This run uses the IHP SG13G2 PDK with a modified .lib file. The gates' delay, capacitance and power values were changed, so the results differ from those of the original IHP SG13G2. The other PDK files (.lef, .gds, wire RC) are unchanged.

### src/rtl/conv_axis_out.sv
// conv_axis_out: output stage of the 3x3 convolution core.
// Buffers the core's free-running pixel stream in a small FWFT FIFO and
// presents it as an AXI4-Stream master. It counts the pixels of each frame,
// tags the last one with TLAST, pulses frame_done and flags dropped pixels.
// Optional feature macro: CONV_AXIS_TUSER_SOF_EN adds m_axis_tuser, which is
// high on the first pixel of each frame.
module conv_axis_out #(
  parameter int unsigned M      = 480,
  parameter int unsigned N      = 640,
  parameter int unsigned K      = 3,
  parameter int unsigned DEPTH  = 16,
  parameter int unsigned DATA_W = 32
) (
  input  logic                     clk,
  input  logic                     reset,
  input  logic                     start,
  input  logic [DATA_W-1:0]        in_data,
  input  logic                     in_valid,
  output logic [DATA_W-1:0]        m_axis_tdata,
  output logic                     m_axis_tvalid,
  input  logic                     m_axis_tready,
  output logic                     m_axis_tlast,
`ifdef CONV_AXIS_TUSER_SOF_EN
  output logic                     m_axis_tuser,
`endif
  output logic                     overflow,
  output logic                     frame_done,
  output logic [$clog2(DEPTH):0]   level
);

  localparam int unsigned FRAME_PIX = (M - K + 1) * (N - K + 1);
  localparam int unsigned AW        = $clog2(DEPTH);
  localparam int unsigned LW        = AW + 1;
  localparam int unsigned CNT_W     = (FRAME_PIX > 1) ? $clog2(FRAME_PIX) : 1;
`ifdef CONV_AXIS_TUSER_SOF_EN
  localparam int unsigned TAG_W     = 2;
`else
  localparam int unsigned TAG_W     = 1;
`endif
  localparam int unsigned FW        = DATA_W + TAG_W;

  typedef enum logic [1:0] {IDLE, RUN, DRAIN, DONE} state_t;

  state_t            state;
  logic [FW-1:0]     mem [DEPTH];
  logic [AW-1:0]     wr_ptr;
  logic [AW-1:0]     rd_ptr;
  logic [LW-1:0]     count;
  logic [CNT_W-1:0]  push_cnt;
  logic              last_dropped;

  logic              full;
  logic              empty;
  logic              pop;
  logic              accept;
  logic              drop;
  logic              abort;
  logic              is_last_pix;
  logic [FW-1:0]     head;
  logic [FW-1:0]     wr_word;

  // FIFO status, handshake qualifiers and the word to be written
  always_comb begin
    full        = (count == LW'(DEPTH));
    empty       = (count == '0);
    head        = mem[rd_ptr];
    pop         = ~empty & m_axis_tready;
    is_last_pix = (push_cnt == CNT_W'(FRAME_PIX - 1));
    // A pop on a full FIFO frees the slot the incoming pixel needs
    accept      = (state == RUN) & start & in_valid & (~full | pop);
    drop        = (state == RUN) & start & in_valid & full & ~pop;
    abort       = ~start & ((state == RUN) | (state == DRAIN));
    wr_word     = '0;
    wr_word[DATA_W-1:0] = in_data;
    wr_word[DATA_W]     = is_last_pix;
`ifdef CONV_AXIS_TUSER_SOF_EN
    wr_word[DATA_W+1]   = (push_cnt == '0);
`endif
  end

  // FWFT head drives the stream; gated to zero while the FIFO is empty
  assign m_axis_tvalid = ~empty;
  assign m_axis_tdata  = empty ? '0 : head[DATA_W-1:0];
  assign m_axis_tlast  = ~empty & head[DATA_W];
`ifdef CONV_AXIS_TUSER_SOF_EN
  assign m_axis_tuser  = ~empty & head[DATA_W+1];
`endif
  assign level         = count;

  // FIFO storage; no reset needed since reads are gated by occupancy
  always_ff @(posedge clk) begin
    if (accept) begin
      mem[wr_ptr] <= wr_word;
    end
  end

  // FIFO pointers and occupancy; an abort flushes everything
  always_ff @(posedge clk) begin
    if (reset || abort) begin
      wr_ptr <= '0;
      rd_ptr <= '0;
      count  <= '0;
    end else begin
      if (accept) begin
        wr_ptr <= wr_ptr + AW'(1);
      end
      if (pop) begin
        rd_ptr <= rd_ptr + AW'(1);
      end
      count <= count + LW'(accept) - LW'(pop);
    end
  end

  // Frame FSM: pixel counting, overflow flag and completion pulse
  always_ff @(posedge clk) begin
    if (reset) begin
      state        <= IDLE;
      push_cnt     <= '0;
      last_dropped <= 1'b0;
      overflow     <= 1'b0;
      frame_done   <= 1'b0;
    end else begin
      frame_done <= 1'b0;
      case (state)
        IDLE: begin
          if (start) begin
            state        <= RUN;
            push_cnt     <= '0;
            last_dropped <= 1'b0;
            overflow     <= 1'b0;
          end
        end
        RUN: begin
          if (!start) begin
            state        <= IDLE;
            push_cnt     <= '0;
            last_dropped <= 1'b0;
          end else if (accept || drop) begin
            // Dropped pixels still count so TLAST stays frame-aligned
            push_cnt <= push_cnt + CNT_W'(1);
            if (drop) begin
              overflow <= 1'b1;
            end
            if (is_last_pix) begin
              state <= DRAIN;
              if (drop) begin
                last_dropped <= 1'b1;
              end
            end
          end
        end
        DRAIN: begin
          if (!start) begin
            state        <= IDLE;
            push_cnt     <= '0;
            last_dropped <= 1'b0;
          end else if ((pop && head[DATA_W]) || (last_dropped && empty)) begin
            // Without a tagged word to wait for, an empty FIFO ends the frame
            state      <= DONE;
            frame_done <= 1'b1;
          end
        end
        DONE: begin
          state        <= IDLE;
          push_cnt     <= '0;
          last_dropped <= 1'b0;
        end
        default: begin
          state <= IDLE;
        end
      endcase
    end
  end

endmodule

### config.mk
export PLATFORM = ihp-sg13g2
export DESIGN_NAME = conv_axis_out
export DESIGN_NICKNAME = d
export VERILOG_FILES = /design/src/rtl/conv_axis_out.sv
export SDC_FILE = /design/constraint.sdc
export NUM_CORES = 1
export LEC_CHECK = 0
export BUFFER_PORTS_ARGS = -buffer_cell sg13g2_buf_4
export CAP_MARGIN = 20
export CORE_MARGIN = 25
export CORE_UTILIZATION = 45
export DETAILED_ROUTE_END_ITERATION = 8
export GPL_ROUTABILITY_DRIVEN = 1
export LIB_FILES = /design/modified/sg13g2_stdcell_typ_1p20V_25C.lib
export PLACE_DENSITY = 0.63
export SYNTH_ARGS = -nofsm -noshare
export SYNTH_HDL_FRONTEND = slang
export SYNTH_SLANG_ARGS = --single-unit
export TNS_END_PERCENT = 5
### constraint.sdc
create_clock -name clk -period 1.85 [get_ports clk]
set_clock_uncertainty 0.2 [all_clocks]
set_input_delay 0.37 -clock clk [delete_from_list [all_inputs] [get_ports clk]]
set_output_delay 0.37 -clock clk [all_outputs]
set_load 0.01 [all_outputs]
### ihp-sg13g2_excerpts/config.mk
# From ihp-sg13g2/config.mk (excerpt)
# A value set with ?= is a default, which the design's own settings replace.
export DONT_USE_CELLS += \
sg13g2_lgcp_1 \
sg13g2_sighold \
sg13g2_slgcp_1 \
sg13g2_dfrbp_2
export MIN_ROUTING_LAYER    ?= Metal2
export MAX_ROUTING_LAYER    ?= Metal5
### ihp-sg13g2_excerpts/tech.lef
# From ihp-sg13g2/lef/sg13g2_tech.lef (excerpt)
LAYER Metal2
  TYPE ROUTING ;
  DIRECTION VERTICAL ;
  PITCH 0.48 ;
  WIDTH 0.20 ;
END Metal2
LAYER Metal3
  TYPE ROUTING ;
  DIRECTION HORIZONTAL ;
  PITCH 0.42 ;
  WIDTH 0.20 ;
END Metal3
LAYER Metal4
  TYPE ROUTING ;
  DIRECTION VERTICAL ;
  PITCH 0.48 ;
  WIDTH 0.20 ;
END Metal4
LAYER Metal5
  TYPE ROUTING ;
  DIRECTION HORIZONTAL ;
  PITCH 0.42 ;
  WIDTH 0.20 ;
END Metal5
# From ihp-sg13g2/lef/sg13g2_stdcell.lef (excerpt)
SITE CoreSite
  CLASS CORE ;
  SIZE 0.48 BY 3.78 ;
END CoreSite
### ihp-sg13g2_excerpts/setRC.tcl
# From ihp-sg13g2/setRC.tcl (excerpt)
# kohm/um and pF/um, for estimates until the routed wires are extracted.
set_layer_rc -layer Metal2 -resistance 2.53519E-03 -capacitance 1.69121E-04
set_layer_rc -layer Metal3 -resistance 1.54329E-03 -capacitance 1.82832E-04
set_layer_rc -layer Metal4 -resistance 6.31424E-04 -capacitance 1.66454E-04
set_layer_rc -layer Metal5 -resistance 6.84051E-04 -capacitance 8.57431E-05
set_wire_rc -signal -resistance 2.07259E-03 -capacitance 1.73072E-04
set_wire_rc -clock -resistance 2.48603E-03 -capacitance 1.44812E-04
### ihp-sg13g2_excerpts/modified/cells.lib
/* modified .lib: these are not the original PDK's values */
/* Excerpt of the modified library that the flow read. It holds, for a selection of cell families,
   the type with the most total area after synthesis of the first run. It also covers part of the
   worst setup path after synthesis of the first run. Delay tables are given for some arcs of that
   path, cut to the rows and columns near its slews and loads. Of an arc's conditions, only those
   that set its delay on the path are kept. Further tables are examples, with their first few index
   points only. Other cells, attributes and tables are omitted. */
/* /design/modified/sg13g2_stdcell_typ_1p20V_25C.lib (modified) */
library (sg13g2_stdcell_typ_1p20V_25C) {
  delay_model : table_lookup;
  capacitive_load_unit (1,pf);
  leakage_power_unit : "1pW";
  time_unit : "1ns";
  voltage_unit : "1V";
  nom_voltage : 1.2;
  power_lut_template (POWER_7x7ds1) {
    variable_1 : input_transition_time;
    variable_2 : total_output_net_capacitance;
  }
  lu_table_template (TIMING_DELAY_7x7ds1) {
    variable_1 : input_net_transition;
    variable_2 : total_output_net_capacitance;
  }
  power_lut_template (passive_POWER_7x1ds1) {
    variable_1 : input_transition_time;
  }
  cell (sg13g2_a21oi_1) {
    area : 9.072;
    cell_leakage_power : 88.1473;
    pin (Y) {
      direction : "output";
      function : "!((A1*A2)+B1)";
      max_capacitance : 0.3;
      timing () {
        related_pin : "A1";
        timing_sense : negative_unate;
        timing_type : combinational;
        cell_rise (TIMING_DELAY_7x7ds1) {
          index_1 ("0.0186, 0.0966");
          index_2 ("0.001, 0.0234, 0.039");
          values ( \
            "0.0300225, 0.11437, 0.171991", \
            "0.0464946, 0.135144, 0.193036" \
          );
        }
      }
    }
    pin (A1) {
      direction : "input";
      capacitance : 0.00250155;
    }
    pin (A2) {
      direction : "input";
      capacitance : 0.00253108;
    }
    pin (B1) {
      direction : "input";
      capacitance : 0.00238898;
    }
  }
  cell (sg13g2_and2_1) {
    area : 9.072;
    cell_leakage_power : 125.225;
    pin (X) {
      direction : "output";
      function : "(A*B)";
      max_capacitance : 0.3;
      timing () {
        related_pin : "B";
        timing_sense : positive_unate;
        timing_type : combinational;
        cell_fall (TIMING_DELAY_7x7ds1) {
          index_1 ("0.0186, 0.0966");
          index_2 ("0.001, 0.0234");
          values ( \
            "0.0423969, 0.0813958", \
            "0.0671825, 0.106962" \
          );
        }
      }
    }
    pin (A) {
      direction : "input";
      capacitance : 0.0021866;
    }
    pin (B) {
      direction : "input";
      capacitance : 0.00218106;
    }
  }
  cell (sg13g2_buf_1) {
    area : 7.2576;
    pin (X) {
      direction : "output";
      function : "A";
      max_capacitance : 0.3;
      timing () {
        related_pin : "A";
        timing_sense : positive_unate;
        timing_type : combinational;
        cell_rise (TIMING_DELAY_7x7ds1) {
          index_1 ("0.0186, 0.0966, 0.174");
          index_2 ("0.0234, 0.039, 0.0648, 0.108");
          values ( \
            "0.0864863, 0.119168, 0.173114, 0.263227", \
            "0.111921, 0.144656, 0.198517, 0.288768", \
            "0.128084, 0.160757, 0.214709, 0.304839" \
          );
        }
      }
    }
    pin (A) {
      direction : "input";
      capacitance : 0.00181071;
    }
  }
  cell (sg13g2_buf_8) {
    area : 23.5872;
    cell_leakage_power : 332.491;
    pin (X) {
      direction : "output";
      function : "A";
      max_capacitance : 2.4;
      internal_power () {
        related_pin : "A";
        rise_power (POWER_7x7ds1) {
          index_1 ("0.0186, 0.0966, 0.174");
          index_2 ("0.001, 0.1872, 0.312");
          values ( \
            "0.0402275, 0.0448283, 0.045061", \
            "0.0394351, 0.0426187, 0.0437195", \
            "0.0399303, 0.0419524, 0.0422037" \
          );
        }
      }
    }
    pin (A) {
      direction : "input";
      capacitance : 0.00685262;
    }
  }
  cell (sg13g2_dfrbpq_1) {
    area : 48.9888;
    cell_leakage_power : 474.78;
    pin (Q) {
      direction : "output";
      function : "IQ";
      max_capacitance : 0.3;
      timing () {
        related_pin : "CLK";
        timing_sense : non_unate;
        timing_type : rising_edge;
        cell_rise (TIMING_DELAY_7x7ds1) {
          index_1 ("0.0186, 0.0966");
          index_2 ("0.001, 0.0234");
          values ( \
            "0.12505, 0.177245", \
            "0.155106, 0.207762" \
          );
        }
      }
    }
    pin (CLK) {
      direction : "input";
      capacitance : 0.00216035;
      internal_power () {
        rise_power (passive_POWER_7x1ds1) {
          index_1 ("0.0186, 0.0966");
          values ( \
            "0.0119305, 0.0115133" \
          );
        }
      }
    }
    pin (D) {
      direction : "input";
      capacitance : 0.0011073;
    }
    pin (RESET_B) {
      direction : "input";
      capacitance : 0.00396759;
    }
    ff (IQ,IQN) {
      clear : "RESET_B'";
      clocked_on : "CLK";
      next_state : "D";
    }
  }
  cell (sg13g2_inv_1) {
    area : 5.4432;
    cell_leakage_power : 35.2818;
    pin (Y) {
      direction : "output";
      function : "!(A)";
      max_capacitance : 0.3;
      timing () {
        related_pin : "A";
        timing_sense : negative_unate;
        timing_type : combinational;
        cell_rise (TIMING_DELAY_7x7ds1) {
          index_1 ("0.0186, 0.0966");
          index_2 ("0.001, 0.0234");
          values ( \
            "0.0158348, 0.0653706", \
            "0.0306717, 0.0980818" \
          );
        }
      }
    }
    pin (A) {
      direction : "input";
      capacitance : 0.00206456;
    }
  }
  cell (sg13g2_mux2_1) {
    area : 18.144;
    cell_leakage_power : 133.023;
    pin (X) {
      direction : "output";
      function : "(!S*A0)+(S*A1)";
      max_capacitance : 0.3;
      internal_power () {
        related_pin : "S";
        rise_power (POWER_7x7ds1) {
          index_1 ("0.0186, 0.0966, 0.174");
          index_2 ("0.001, 0.0234");
          values ( \
            "0.00608144, 0.00633644", \
            "0.00602024, 0.00626231", \
            "0.00599933, 0.00619397" \
          );
        }
      }
    }
    pin (A0) {
      direction : "input";
      capacitance : 0.00272494;
    }
    pin (A1) {
      direction : "input";
      capacitance : 0.00282692;
    }
    pin (S) {
      direction : "input";
      capacitance : 0.0049493;
    }
  }
  cell (sg13g2_mux4_1) {
    area : 38.1024;
    pin (X) {
      direction : "output";
      function : "(A0*(!S0*!S1))+(A1*(S0*!S1))+(A2*(!S0*S1))+(A3*(S0*S1))";
      max_capacitance : 0.3;
      timing () {
        related_pin : "S0";
        timing_sense : negative_unate;
        timing_type : combinational;
        when : "(A2 * !A3 * S1)";
        cell_fall (TIMING_DELAY_7x7ds1) {
          index_1 ("0.174, 0.3294, 0.6408");
          index_2 ("0.001, 0.0234");
          values ( \
            "0.155811, 0.20424", \
            "0.178109, 0.226423", \
            "0.211421, 0.259897" \
          );
        }
      }
    }
    pin (A0) {
      direction : "input";
      capacitance : 0.00272675;
    }
    pin (A1) {
      direction : "input";
      capacitance : 0.00270455;
    }
    pin (A2) {
      direction : "input";
      capacitance : 0.00272543;
    }
    pin (A3) {
      direction : "input";
      capacitance : 0.00278595;
    }
    pin (S0) {
      direction : "input";
      capacitance : 0.0080838;
    }
    pin (S1) {
      direction : "input";
      capacitance : 0.00491769;
    }
  }
  cell (sg13g2_nand3_1) {
    area : 9.072;
    cell_leakage_power : 53.1827;
    pin (Y) {
      direction : "output";
      function : "!(A*B*C)";
      max_capacitance : 0.3;
      timing () {
        related_pin : "A";
        timing_sense : negative_unate;
        timing_type : combinational;
        cell_rise (TIMING_DELAY_7x7ds1) {
          index_1 ("0.0186, 0.0966");
          index_2 ("0.001, 0.0234, 0.039");
          values ( \
            "0.0222882, 0.0777669, 0.115385", \
            "0.042886, 0.11516, 0.153987" \
          );
        }
      }
    }
    pin (A) {
      direction : "input";
      capacitance : 0.00218863;
    }
    pin (B) {
      direction : "input";
      capacitance : 0.00228721;
    }
    pin (C) {
      direction : "input";
      capacitance : 0.00226417;
    }
  }
  cell (sg13g2_nor2_1) {
    area : 7.2576;
    cell_leakage_power : 78.7773;
    pin (Y) {
      direction : "output";
      function : "!(A+B)";
      max_capacitance : 0.3;
      timing () {
        related_pin : "A";
        timing_sense : negative_unate;
        timing_type : combinational;
        cell_rise (TIMING_DELAY_7x7ds1) {
          index_1 ("0.0186, 0.0966");
          index_2 ("0.001, 0.0234");
          values ( \
            "0.0419479, 0.172917", \
            "0.0656106, 0.20404" \
          );
        }
      }
    }
    pin (A) {
      direction : "input";
      capacitance : 0.00291905;
    }
    pin (B) {
      direction : "input";
      capacitance : 0.0028023;
    }
  }
  cell (sg13g2_o21ai_1) {
    area : 9.072;
    cell_leakage_power : 70.9184;
    pin (Y) {
      direction : "output";
      function : "!((A1+A2)*B1)";
      max_capacitance : 0.3;
      timing () {
        related_pin : "A1";
        timing_sense : negative_unate;
        timing_type : combinational;
        cell_rise (TIMING_DELAY_7x7ds1) {
          index_1 ("0.0186, 0.0966, 0.174");
          index_2 ("0.001, 0.0234");
          values ( \
            "0.0561469, 0.187847", \
            "0.0800926, 0.215067", \
            "0.0956626, 0.238363" \
          );
        }
      }
    }
    pin (A1) {
      direction : "input";
      capacitance : 0.00286582;
    }
    pin (A2) {
      direction : "input";
      capacitance : 0.00283951;
    }
    pin (B1) {
      direction : "input";
      capacitance : 0.00272819;
    }
  }
  cell (sg13g2_or4_1) {
    area : 14.5152;
    cell_leakage_power : 74.4654;
    pin (X) {
      direction : "output";
      function : "(A+B+C+D)";
      max_capacitance : 0.3;
      timing () {
        related_pin : "A";
        timing_sense : positive_unate;
        timing_type : combinational;
        cell_rise (TIMING_DELAY_7x7ds1) {
          index_1 ("0.0186, 0.0966, 0.174");
          index_2 ("0.001, 0.0234");
          values ( \
            "0.049987, 0.101521", \
            "0.0818662, 0.133287", \
            "0.103895, 0.15623" \
          );
        }
      }
    }
    pin (A) {
      direction : "input";
      capacitance : 0.00188913;
    }
    pin (B) {
      direction : "input";
      capacitance : 0.00182292;
    }
    pin (C) {
      direction : "input";
      capacitance : 0.001799;
    }
    pin (D) {
      direction : "input";
      capacitance : 0.00173907;
    }
  }
  cell (sg13g2_tiehi) {
    area : 7.2576;
    cell_leakage_power : 58.0661;
    pin (L_HI) {
      direction : "output";
      function : "1";
    }
  }
  cell (sg13g2_xnor2_1) {
    area : 14.5152;
    cell_leakage_power : 159.709;
    pin (Y) {
      direction : "output";
      function : "!(A^B)";
      max_capacitance : 0.3;
      timing () {
        related_pin : "A";
        timing_sense : non_unate;
        timing_type : combinational;
        cell_rise (TIMING_DELAY_7x7ds1) {
          index_1 ("0.0186, 0.0966");
          index_2 ("0.001, 0.0234, 0.039");
          values ( \
            "0.0299179, 0.102528, 0.151991", \
            "0.0450658, 0.120221, 0.169883" \
          );
        }
      }
    }
    pin (A) {
      direction : "input";
      capacitance : 0.00410391;
    }
    pin (B) {
      direction : "input";
      capacitance : 0.00371447;
    }
  }
}
The following results are with the modified .lib, not the original.
=== The excerpt's cells in the synthesized netlist of the first run ===
{| class="wikitable"
|+ Cells by type
! library cell !! count !! area of all instances (um^2)
|-
| dfrbpq_1 || 569 || 27874.6
|-
| mux2_1 || 541 || 9815.9
|-
| mux4_1 || 156 || 5944.0
|-
| buf_8 || 56 || 1320.9
|-
| buf_1 || 138 || 1001.5
|-
| and2_1 || 34 || 308.4
|-
| nor2_1 || 31 || 225.0
|-
| a21oi_1 || 22 || 199.6
|-
| nand3_1 || 22 || 199.6
|-
| xnor2_1 || 11 || 159.7
|-
| or4_1 || 8 || 116.1
|-
| inv_1 || 16 || 87.1
|-
| o21ai_1 || 8 || 72.6
|-
| tiehi || 1 || 7.3
|-
| types not in the excerpt (19) || 158 || 1774.4
|-
| total || 1771 || 49106.7
|}

=== Cell delays on the worst setup path before layout of the first run ===
Ideal clock, no wire load.

* Path type: reg-to-output
* Clock arrival at the launching flip-flop: 0.0000 ns

{| class="wikitable"
|+ Arc by arc
! library cell !! arc !! edges !! input slew (ns) !! load capacitance (pF) !! cell delay (ns)
|-
| dfrbpq_1 || CLK -> Q || rise -> rise || 0.0000 || 0.0018 || 0.1198
|-
| buf_1 || A -> X || rise -> rise || 0.0163 || 0.0287 || 0.0969
|-
| buf_2 || A -> X || rise -> rise || 0.0939 || 0.0178 || 0.0888
|-
| buf_1 || A -> X || rise -> rise || 0.0376 || 0.0963 || 0.2451
|-
| mux4_1 || S0 -> X || rise -> fall || 0.2985 || 0.0028 || 0.1774
|-
| mux4_1 || A3 -> X || fall -> fall || 0.0257 || 0.0021 || 0.1071
|-
| and2_1 || B -> X || fall -> fall || 0.0246 || 0.0100 || 0.0600
|}

* Data arrival time: 0.8952 ns
* Data required time: 1.2800 ns
* Slack: 0.3848 ns

The following results are with the modified .lib, not the original.
==> results.ini, run 1 <==
[timing]
drv_fanout = 1
slew_viol_final = 0
finalHoldViolations = 0
hold_ws_ns = 0.0231
finalSetupViolCount = 0
worstMarginPinSlew_ns = 0.289
fin_crit_sh = 0.946
final.min_clock_period_ns = 1.75
relSlewSlack = 0.885
tns_ns = 0
fmax_ghz = 0.571

[place]
place_hpwl_mm = 64.5
io_buffer_count = 77
place_congestion = 0.491
dp_cells = 2453

[global_routing]
grt_max_degree = 17
grt_antenna_before_repair = 1
grt_pass1_wl_mm = 131
grt_pass1_vias = 17100
grt_overflow = 0
grt.total_usage = 0.0789

[floorplanning]
core_area_sq_um = 108000
tap_cells = 0
num_rows = 87
initial_core_util = 0.453
die_area_sq_um = 145000
die-width_microns = 380
die_y_microns = 380
ioPinCount = 78

[setup_path]
worstPathRequired_ns = 1.28
worstSetupPathType = register to primary output
crit_path_start_kind = register
critPathMaxFanout = 8
end_kind = primary output
crit_arrival_ns = 1.18

[finish]
n_antenna_cell = 0
utilization = 0.537
drive_gt1_frac = 0.111
area_growth_pct = 18.7
mostFrequentLayoutCell = tiehi
final_nets = 2591
mostFrequentLayoutCells = 569 x tiehi, 566 x dfrbpq_1, 541 x mux2_1
layout.cells.non_filler = 2562

[power]
switchingPower_mw = 4.76
clkPwrFrac = 0.351
peakVddDrop_uv = 14200
finalPower_mw = 33.1
p_seq_frac = 0.561
internal-power_mw = 28.4
p_leak_nw = 3320
pwr-share-comb = 0.088
switching_share = 0.144
powerDensity_nw_per_um2 = 568

[route]
antenna_left = 0
via_per_inst = 5.91
dr.pass1.iters = 4
post_drt_wl_per_cell_microns = 33.9
wirelength_mm = 86.7
drc = 0
vias = 15100
drt_iter0_drc = 641

[synthesis]
synth.yosys.seq_area_share = 0.568
syn_area_sq_um = 49100
syn_inst = 1771
yosysWarnings = 1
syn_avg_cell_area_sq_um = 27.7
synth_cell_type_count = 33
ys_ff_latch = 569

[clock_network]
clk_latency_ns = 0.22
h-tree-depth = 4
cts_buffers = 89
clockRootBuffer = buf_16
cts_num_sinks = 569
cts_tree = done
clk_pin_slew_worst_paths_ns = 0.02
cts.path.max_buffers = 3

[outcome]
violations = fanout limit
status = finished, violations left

[flow_run]
drv_cap = 0

[worst_hold_path]
hold_path.class = register to register

power groups by stage:
stage / combinational [mW] / clock (mW) / sequential [mW]
3_3_place_gp: 2.90 / 0 / 18.7
4_1_cts: 2.93 / 11.7 / 18.6
6_report: 2.90 / 11.6 / 18.6
2_1_floorplan: 1.74 / 0 / 18.6
5_1_grt: 3.22 / 12.2 / 18.6
3_5_place_dp: 2.91 / 0 / 18.7
registers in the layout, summed over array words and instances (netlist names), named ones only:
signal / flops
mem: 528
push_cnt: 19
level: 5
rd_ptr: 4
wr_ptr: 4
state: 2
frame_done: 1
last_dropped: 1
overflow: 1
area by class of cell:
type,instances,area [sq um]
fillers,5484,50200
repair buffers,358,3400
inverters,16,87.1
tie cells,569,4130
multi-input cells,951,18300
flip-flops and latches,569,27900
clock buffers,99,4450
synth_stat cells (all sizes together):
cell type    n  area share
mux2       541        0.20
inv         16      0.0018
nand2       16      0.0024
nor4         4      0.0013
buf        234       0.057
and2        34      0.0063
or2          8      0.0015
nand3b       2     0.00052
nor2        40      0.0066
nand4       18      0.0040
tiehi        1     0.00015
a221oi      12      0.0035
o21ai        8      0.0015
nor2b       13      0.0024
nand2b       5     0.00092
xor2         8      0.0024
or3          7      0.0018
nor3         9      0.0018
a21oi       22      0.0041
and3         5      0.0013
mux4       156        0.12
dfrbpq     569        0.57
nand3       22      0.0041
or4          8      0.0024
xnor2       11      0.0033
a21o         1     0.00026
a22oi        1     0.00022
layer usage:
| layer | vias up | routed length, microns | GRT usage |
|---|---|---|---|
| Metal4 | 2 | 985 | 0.000175 |
| Metal3 | 112 | 40000 | 0.133 |
| Metal1 | 8063 | - | - |
| Metal2 | 6964 | 45800 | 0.187 |
| Metal5 | - | 6 | 0 |
timing repair:
action,CTS,global route
setup buffers,0,10
setup endpoints to repair,33,36
gates resized for setup,14,14
pin swaps,1,2
hold buffers,0,0
gates cloned,0,0
per-stage QoR:
stage	instance area, sq um	worst slack, ns
6_report	58300	0.0994
5_1_grt	58300	-0.00737
4_1_cts	58100	-0.0374
3_5_place_dp	53700	-0.0352
3_3_place_gp	53700	0.0190
2_1_floorplan	53200	0.385
critical path: stages (launching register included):
cell and delay, ns:
dfrbpq_2 0.20, buf_8 0.09, buf_1 0.09, mux4_1 0.11
nor2b_1 0.09, a21oi_1 0.03, a221oi_1 0.21, buf_4 0.13
path summary, 6_finish.rpt:
kind         startpoint              end  slack, ns  cells past startpoint
max            register  m_axis_tdata[9]        0.1                      7
min          mem[0][12]       mem[0][12]       0.02                      1
max reg2reg    level[0]       mem[2][14]       0.24                     10
min reg2reg  mem[0][12]       mem[0][12]       0.02                      1
logic make-up (layout without fill, tap and decap cells):
logic type / count (synthesis) / in the layout / share of synthesized area
mux: 697 / 697 / 0.321
flops: 569 / 569 / 0.568
buf+inv: 250 / 473 / 0.0589
simple gates: 191 / 191 / 0.0372
compound gates: 44 / 44 / 0.00957
xor+xnor: 19 / 19 / 0.00562
other cells: 1 / 569 / 0.000148
Power figures use the tool's default switching activity.
==> run 2, diff against run 1 <==
--- a/config.mk
+++ b/config.mk
@@ -5,6 +5,7 @@
 export SDC_FILE = /design/constraint.sdc
 export NUM_CORES = 1
 export LEC_CHECK = 0
+export ABC_CLOCK_PERIOD_IN_PS = 1800
 export BUFFER_PORTS_ARGS = -buffer_cell sg13g2_buf_4
 export CAP_MARGIN = 20
 export CORE_MARGIN = 25
==> constraint.sdc (replaced) <==
create_clock -name clk -period 1.8 [get_ports clk]
set_clock_uncertainty 0.2 [all_clocks]
set_input_delay 0.36 -clock clk [delete_from_list [all_inputs] [get_ports clk]]
set_output_delay 0.36 -clock clk [all_outputs]
set_load 0.01 [all_outputs]
The following results are with the modified .lib, not the original.
==> results.ini, run 2 (synthesis gave the netlist of run 1 again) <==
[timing]
fin_crit_sh = 0.948
fmax_ghz = 0.586
tns_ns = 0
rsz0062_at_grt = yes
final.min_clock_period_ns = 1.71
finalSetupViolCount = 0
worstMarginPinSlew_ns = 0.305
drv_fanout = 1
relSlewSlack = 0.879
finalHoldViolations = 0
slew_viol_final = 0

[place]
io_buffer_count = 77
dp_cells = 2467
place_congestion = 0.491
place_hpwl_mm = 65.2

[clock_network]
clk_pin_slew_worst_paths_ns = 0.02
clk_latency_ns = 0.23
clockRootBuffer = buf_16
h-tree-depth = 4
cts_num_sinks = 569
cts_tree = done
hold_buffers = 0
cts_buffers = 89
cts.path.max_buffers = 3

[setup_path]
worstPathRequired_ns = 1.24
rr_startpoint = level[1]
r2r_end = mem[5][2]
end_kind = primary output
crit_path_start_kind = register
r2r_slack_ns = 0.19
crit_path_end = m_axis_tdata[24]
crit_arrival_ns = 1.15
r2r_cells = 9
critPathMaxFanout = 7
worstSetupPathType = register to primary output

[floorplanning]
core_area_sq_um = 108000
die_area_sq_um = 145000
ioPinCount = 78
tap_cells = 0
die_y_microns = 380
initial_core_util = 0.453
die-width_microns = 380
num_rows = 87

[route]
drc = 0
via_per_inst = 5.94
wirelength_mm = 86.7
metal2Wirelength_mm = 46.8
dr.pass1.iters = 4
wl_metal4_microns = 809
drt_iter0_drc = 548
route.metal3.wl_mm = 39.0
vias = 15300
post_drt_wl_per_cell_microns = 33.7
antenna_left = 0
maxUsedRoutingLayer = Metal4

[flow_run]
drv_cap = 0

[finish]
largest_reg_flops = 528
top_register = mem
layout.cells.non_filler = 2568
utilization = 0.538
mostFrequentLayoutCells = 569 x tiehi, 567 x dfrbpq_1, 541 x mux2_1
mostFrequentLayoutCell = tiehi
area_growth_pct = 18.8
n_antenna_cell = 0
final_nets = 2597
drive_gt1_frac = 0.111

[worst_hold_path]
hold_path.class = register to register

[power]
peakVddDrop_uv = 7210
finalPower_mw = 34.0
p_leak_nw = 3320
powerDensity_nw_per_um2 = 583

[outcome]
violations = fanout limit
status = finished, violations left

[global_routing]
grt_pass1_wl_mm = 132
grt_antenna_before_repair = 1
grt_overflow = 0
grt.total_usage = 0.0792
grt_pass1_vias = 17200
grt_max_degree = 17

[run 2: metrics by stage]
stage	hold WS [ns]	setup slack, ns	cell area (sq um)
after floorplan	-0.000953	0.345	53200
after global placement	0.00920	-0.000879	53800
after detailed placement	0.0157	-0.0213	53800
after CTS	0.000530	-0.0130	58200
after global routing	0.00204	-0.0206	58300
final	0.0205	0.0940	58300
[run 2: layout make-up]
cell class / count / area [sq um]
clock buffers: 99 / 4450
multi-input cells: 951 / 18300
fillers: 5461 / 50100
inverters: 16 / 87.1
tie cells: 569 / 4130
flip-flops and latches: 569 / 27900
repair buffers: 364 / 3450
[run 2: how the worst min path moves through the flow]
stage	from	to	slack (ns)	cells past startpoint
CTS	reset	overflow	0.0005	2
detailed placement	last_dropped	last_dropped	0.02	2
floorplan	last_dropped	last_dropped	-0.001	2
global route	reset	overflow	0.002	2
global placement	last_dropped	last_dropped	0.009	2
finish	last_dropped	last_dropped	0.02	2
[run 2: timing repair]
item                       in CTS  in global routing
setup endpoints to repair      23                 30
resized for setup               8                 21
setup buffers                   0                  2
pin swaps                       0                  1
gates cloned                    0                  0
[run 2: per-layer routing]
metal | up-vias | global-route usage
Metal1 | 8073 | -
Metal3 | 97 | 0.130
Metal4 | 0 | 0
Metal2 | 7081 | 0.193
Metal5 | - | 0
[run 2: worst max-delay path, stage by stage (launching register included)]
cell      delay (ns)
dfrbpq_2        0.20
buf_2           0.12
buf_1           0.11
mux4_1          0.11
nor2b_1         0.12
a21oi_1         0.03
a221oi_1        0.12
buf_4           0.10
[run 2: report_power, final]
part           total, mW  internal [mW]  switching (mW)
Combinational       2.96           1.53            1.42
Clock               12.0           8.63            3.32
Sequential          19.1           19.0           0.130
Total               34.0           29.1            4.88
